File: src/rtl/cs_fci_func.sv
// -----------------------------------------------------------------------------
// cs_fci_func
//   Round function F_ci of the CS-Cipher key schedule:
//     oword = T(P8(iword ^ ci))
//   P8 substitutes every byte through the 8-bit permutation P.
//   T is the 8x8 bit-matrix transpose.
//   The block is purely combinational, so the result is available in the
//   same cycle. The key-schedule sequencer relies on that to form
//   k_i = k_{i-2} ^ F_ci(k_{i-1}) within one clock.
//
// Ports
//   clk    in   1   clock, kept only for interface uniformity (unused)
//   rst    in   1   synchronous active-high reset, no effect on oword
//   ci     in  64   round constant c_i
//   iword  in  64   input word k_{i-1}
//   oword  out 64   F_ci(iword), zero latency, no reset value
// -----------------------------------------------------------------------------
module cs_fci_func (
  input  logic        clk,
  input  logic        rst,
  input  logic [63:0] ci,
  input  logic [63:0] iword,
  output logic [63:0] oword
);

  // clk/rst are part of the common sequencer-facing interface only.
  logic unused_inputs;
  assign unused_inputs = clk ^ rst;

  // Nibble function f of the P network.
  function automatic logic [3:0] f_nib(input logic [3:0] n);
    logic [3:0] r;
    case (n)
      4'h0: r = 4'hF;  4'h1: r = 4'hD;  4'h2: r = 4'hB;  4'h3: r = 4'hB;
      4'h4: r = 4'h7;  4'h5: r = 4'h5;  4'h6: r = 4'h7;  4'h7: r = 4'h7;
      4'h8: r = 4'hE;  4'h9: r = 4'hD;  4'hA: r = 4'hA;  4'hB: r = 4'hB;
      4'hC: r = 4'hE;  4'hD: r = 4'hD;  4'hE: r = 4'hE;  4'hF: r = 4'hF;
      default: r = 4'h0;
    endcase
    return r;
  endfunction

  // Nibble function g of the P network.
  function automatic logic [3:0] g_nib(input logic [3:0] n);
    logic [3:0] r;
    case (n)
      4'h0: r = 4'hA;  4'h1: r = 4'h6;  4'h2: r = 4'h0;  4'h3: r = 4'h2;
      4'h4: r = 4'hB;  4'h5: r = 4'hE;  4'h6: r = 4'h1;  4'h7: r = 4'h8;
      4'h8: r = 4'hD;  4'h9: r = 4'h4;  4'hA: r = 4'h5;  4'hB: r = 4'h3;
      4'hC: r = 4'hF;  4'hD: r = 4'hC;  4'hE: r = 4'h7;  4'hF: r = 4'h9;
      default: r = 4'h0;
    endcase
    return r;
  endfunction

  // Three-round Feistel-like network on the two nibbles of a byte.
  function automatic logic [7:0] p_byte(input logic [7:0] v);
    logic [3:0] t;
    logic [3:0] yr;
    logic [3:0] yl;
    t  = v[7:4] ^ f_nib(v[3:0]);
    yr = v[3:0] ^ g_nib(t);
    yl = t ^ f_nib(yr);
    return {yl, yr};
  endfunction

  logic [63:0] x_c;
  logic [63:0] y_c;
  logic [63:0] oword_c;

  always_comb begin
    x_c     = iword ^ ci;
    y_c     = '0;
    oword_c = '0;
    for (int j = 0; j < 8; j++) begin
      y_c[8*j +: 8] = p_byte(x_c[8*j +: 8]);
    end
    // Output byte i collects bit i of every substituted byte.
    for (int i = 0; i < 8; i++) begin
      for (int j = 0; j < 8; j++) begin
        oword_c[8*i + j] = y_c[8*j + i];
      end
    end
  end

  assign oword = oword_c;

endmodule

File: config.mk
export PLATFORM = asap7
export DESIGN_NAME = cs_fci_func
export DESIGN_NICKNAME = d
export VERILOG_FILES = /design/src/rtl/cs_fci_func.sv
export SDC_FILE = /design/constraint.sdc
export NUM_CORES = 1
export LEC_CHECK = 0
export CORE_MARGIN = 1
export CORE_UTILIZATION = 45
export CORNER = BC
export DETAILED_ROUTE_END_ITERATION = 6
export DONT_BUFFER_PORTS = 1
export GPL_TIMING_DRIVEN = 1
export PLACE_DENSITY_LB_ADDON = 0.05
export SYNTH_ARGS = -nofsm -noshare
export SYNTH_HDL_FRONTEND = slang
export SYNTH_SLANG_ARGS = --single-unit
export TNS_END_PERCENT = 100
File: constraint.sdc
# times in ps, capacitances in fF
create_clock -name vclk -period 207
set_input_delay 10.35 -clock vclk [all_inputs]
set_output_delay 10.35 -clock vclk [all_outputs]
set_load 0.5 [all_outputs]
==> impl_metrics.py <==
metrics = {
    "timing": {
        "layout_setup_ws_ps": 10.5,
        "worstMarginPinSlew_ps": 65.7,
        "slew_viol_final": 0,
        "rsz0062_at_grt": "false",
        "setup_viol": 0,
        "hold_viol_final": 0,
        "fin_crit_sh_pct": 94.9,
        "max-slew-margin-rel_pct": 79.5,
        "tns_ps": 0,
        "period_needed_ps": 197,
        "fmax_mhz": 5090,
    },
    "global_routing": {
        "grt_max_degree": 16,
        "grt_use_total_pct": 9.40,
        "overflow": 0,
        "grt_pass1_wl_microns": 3600,
        "first_global_vias": 7499,
    },
    "die": {
        "die-width_microns": 16.6,
        "chipHeight_microns": 16.6,
        "ios": 194,
        "initial_core_util_pct": 46.1,
        "die-area_sq_um": 275,
        "placementRows": 53,
        "core_area_sq_um": 208,
    },
    "placement": {
        "portBuffers": 0,
        "gp_congestion": 0.579,
        "dp_hpwl_microns": 1860,
        "post-place-ws_ps": 5.87,
        "dpl_cell_area_sq_um": 101,
    },
    "yosys": {
        "yosysMostFrequentCell": "XNOR2x2",
        "synthCells": 822,
        "avgSynthCellArea_sq_um": 0.117,
        "syn_area_sq_um": 95.9,
        "synthTopCellsByArea": "XNOR2x2 18%, XOR2x2 11%, AO21x1 9.3%",
        "synth_top_cell_by_area": "XNOR2x2",
        "yosys_warnings": 1,
        "synth_top_area_share_pct": 18.2,
        "synth_nets": 952,
        "ys_seq_area_share_pct": 0,
        "ys_top_cells_by_count": "109 x XNOR2x2, 102 x AO21x1, 69 x OA21x2, 65 x XOR2x2, 60 x AND2x2",
        "yosysUniqueCellTypes": 41,
    },
    "routing": {
        "ant_nets": 0,
        "vias": 8128,
        "routed_wl_microns": 2300,
        "drcViolationCount": 0,
        "drt-initial-drc-count": 205,
        "first_pass_iters": 4,
        "vias_per_cell": 8.53,
        "wl_per_cell_microns": 2.41,
    },
    "layout": {
        "nFlopsAndLatches": 0,
        "fill_cells": 1101,
        "final_layout_size_suffix_gt1_share_pct": 53.7,
        "syn_to_final_growth_pct": 5.37,
        "n_antenna_cell": 0,
        "nClkBuffers": 0,
        "fin_area_sq_um": 101,
        "final_core_util_pct": 48.6,
        "fin_nets": 979,
        "register_area_sq_um": 0,
    },
    "cts": {
        "post-cts-setup-buffers": 0,
        "cts_hold_repair.buffers": 0,
    },
    "critical_path": {
        "cp_data_required_time_ps": 197,
        "crit_fanout": 8,
        "crit_type": "input pin to primary output",
        "worstSetupEndpointType": "primary output",
        "critPathLaunch": "ci[49]",
        "worstSetupStartpointType": "input pin",
        "worstPathArrival_ps": 186,
    },
    "min_path": {
        "hp-start": "iword[25]",
        "min_to": "oword[51]",
        "hp-class": "input pin to primary output",
        "min_path_cells": 2,
    },
    "power_and_ir_drop": {
        "report.power.total_mw": 1.95,
        "powerDensity_nw_per_um2": 19300,
        "vdd_drop_max_mv": 3.29,
        "power_leakage_nw": 76.1,
    },
    "outcome": {
        "status": "complete, no violations",
    },
    "run": {
        "maxCapViolCount": 0,
    },
}
## layout make-up
cell class,instances,area [sq um],area share [%]
well taps,106,3.09,3.06
multi-input cells,770,91.4,90.4
inverters,5,0.219,0.216
repair buffers,72,6.36,6.29
## per-layer routing
metal / vias up / global-route usage, % / routed length, microns
M7: - / 0 / 0
M6: 0 / 0 / 0
M5: 0 / 2.40 / 109
M4: 101 / 3.19 / 270
M3: 589 / 18.9 / 1100
M2: 4337 / 21.0 / 823
M1: 3101 / - / -
## worst max-delay path by stage
stage	end	slack [ps]	cells past startpoint
3_5_place_dp	oword[44]	6	8
4_1_cts	oword[44]	6	8
3_3_place_gp	oword[60]	8	8
6_report	oword[54]	10	7
2_1_floorplan	oword[63]	15	8
5_1_grt	oword[54]	6	7
## critical path, cell delays in order
cell and delay [ps]:
XNOR2x2 29, OR3x1 28, AND2x2 25, BUFx3 20
OA211x2 23, OR4x1 26, AO221x1 22
## logic make-up after synthesis
| kind of cell | Yosys count | synth area share, % |
|---|---|---|
| buffers and inverters | 52 | 4.77 |
| adders and majority gates | 3 | 0.411 |
| AOI/OAI and AO/OA | 295 | 33.3 |
| and+or+nand+nor | 275 | 28.2 |
| xor gates and xnor gates | 197 | 33.3 |
## timing repair
| action | in CTS | in global routing |
|---|---|---|
| resized for setup | 0 | 1 |
| endpoints found under the setup margin | 0 | 2 |
| hold endpoints to repair | 0 | 0 |
## through the flow
| step | cells | hold WS [ps] |
|---|---|---|
| final | 953 | 47.5 |
| after global placement | 953 | 46.6 |
| after CTS | 953 | 47.5 |
| after floorplan | 822 | 41.6 |
| after detailed placement | 953 | 47.4 |
| after global routing | 953 | 49.8 |
## cell usage in the layout, fill, tap and decap left out, types with 9 or more instances in the layout
cell type | synthesis | routed
NOR2x1 | 10 | 10
OR5x1 | 12 | 12
OAI21x1 | 9 | 9
AO32x1 | 20 | 20
XNOR2x1 | 23 | 23
AO221x1 | 18 | 18
NAND2x1 | 33 | 32
OA21x2 | 69 | 69
AO22x1 | 10 | 10
XOR2x2 | 65 | 65
AND4x1 | 17 | 17
AND2x2 | 60 | 60
OR4x1 | 22 | 22
OA211x2 | 38 | 38
AND2x4 | 12 | 12
XNOR2x2 | 109 | 109
OR3x1 | 47 | 47
BUFx3 | 15 | 71
AND3x1 | 36 | 36
AO21x1 | 102 | 102
## report_power, final
group | internal, mW | switching [mW]
logic | 1.08 | 0.871
clock network | 0 | 0
registers | 0 | 0
(Power assumes the default switching activity.)
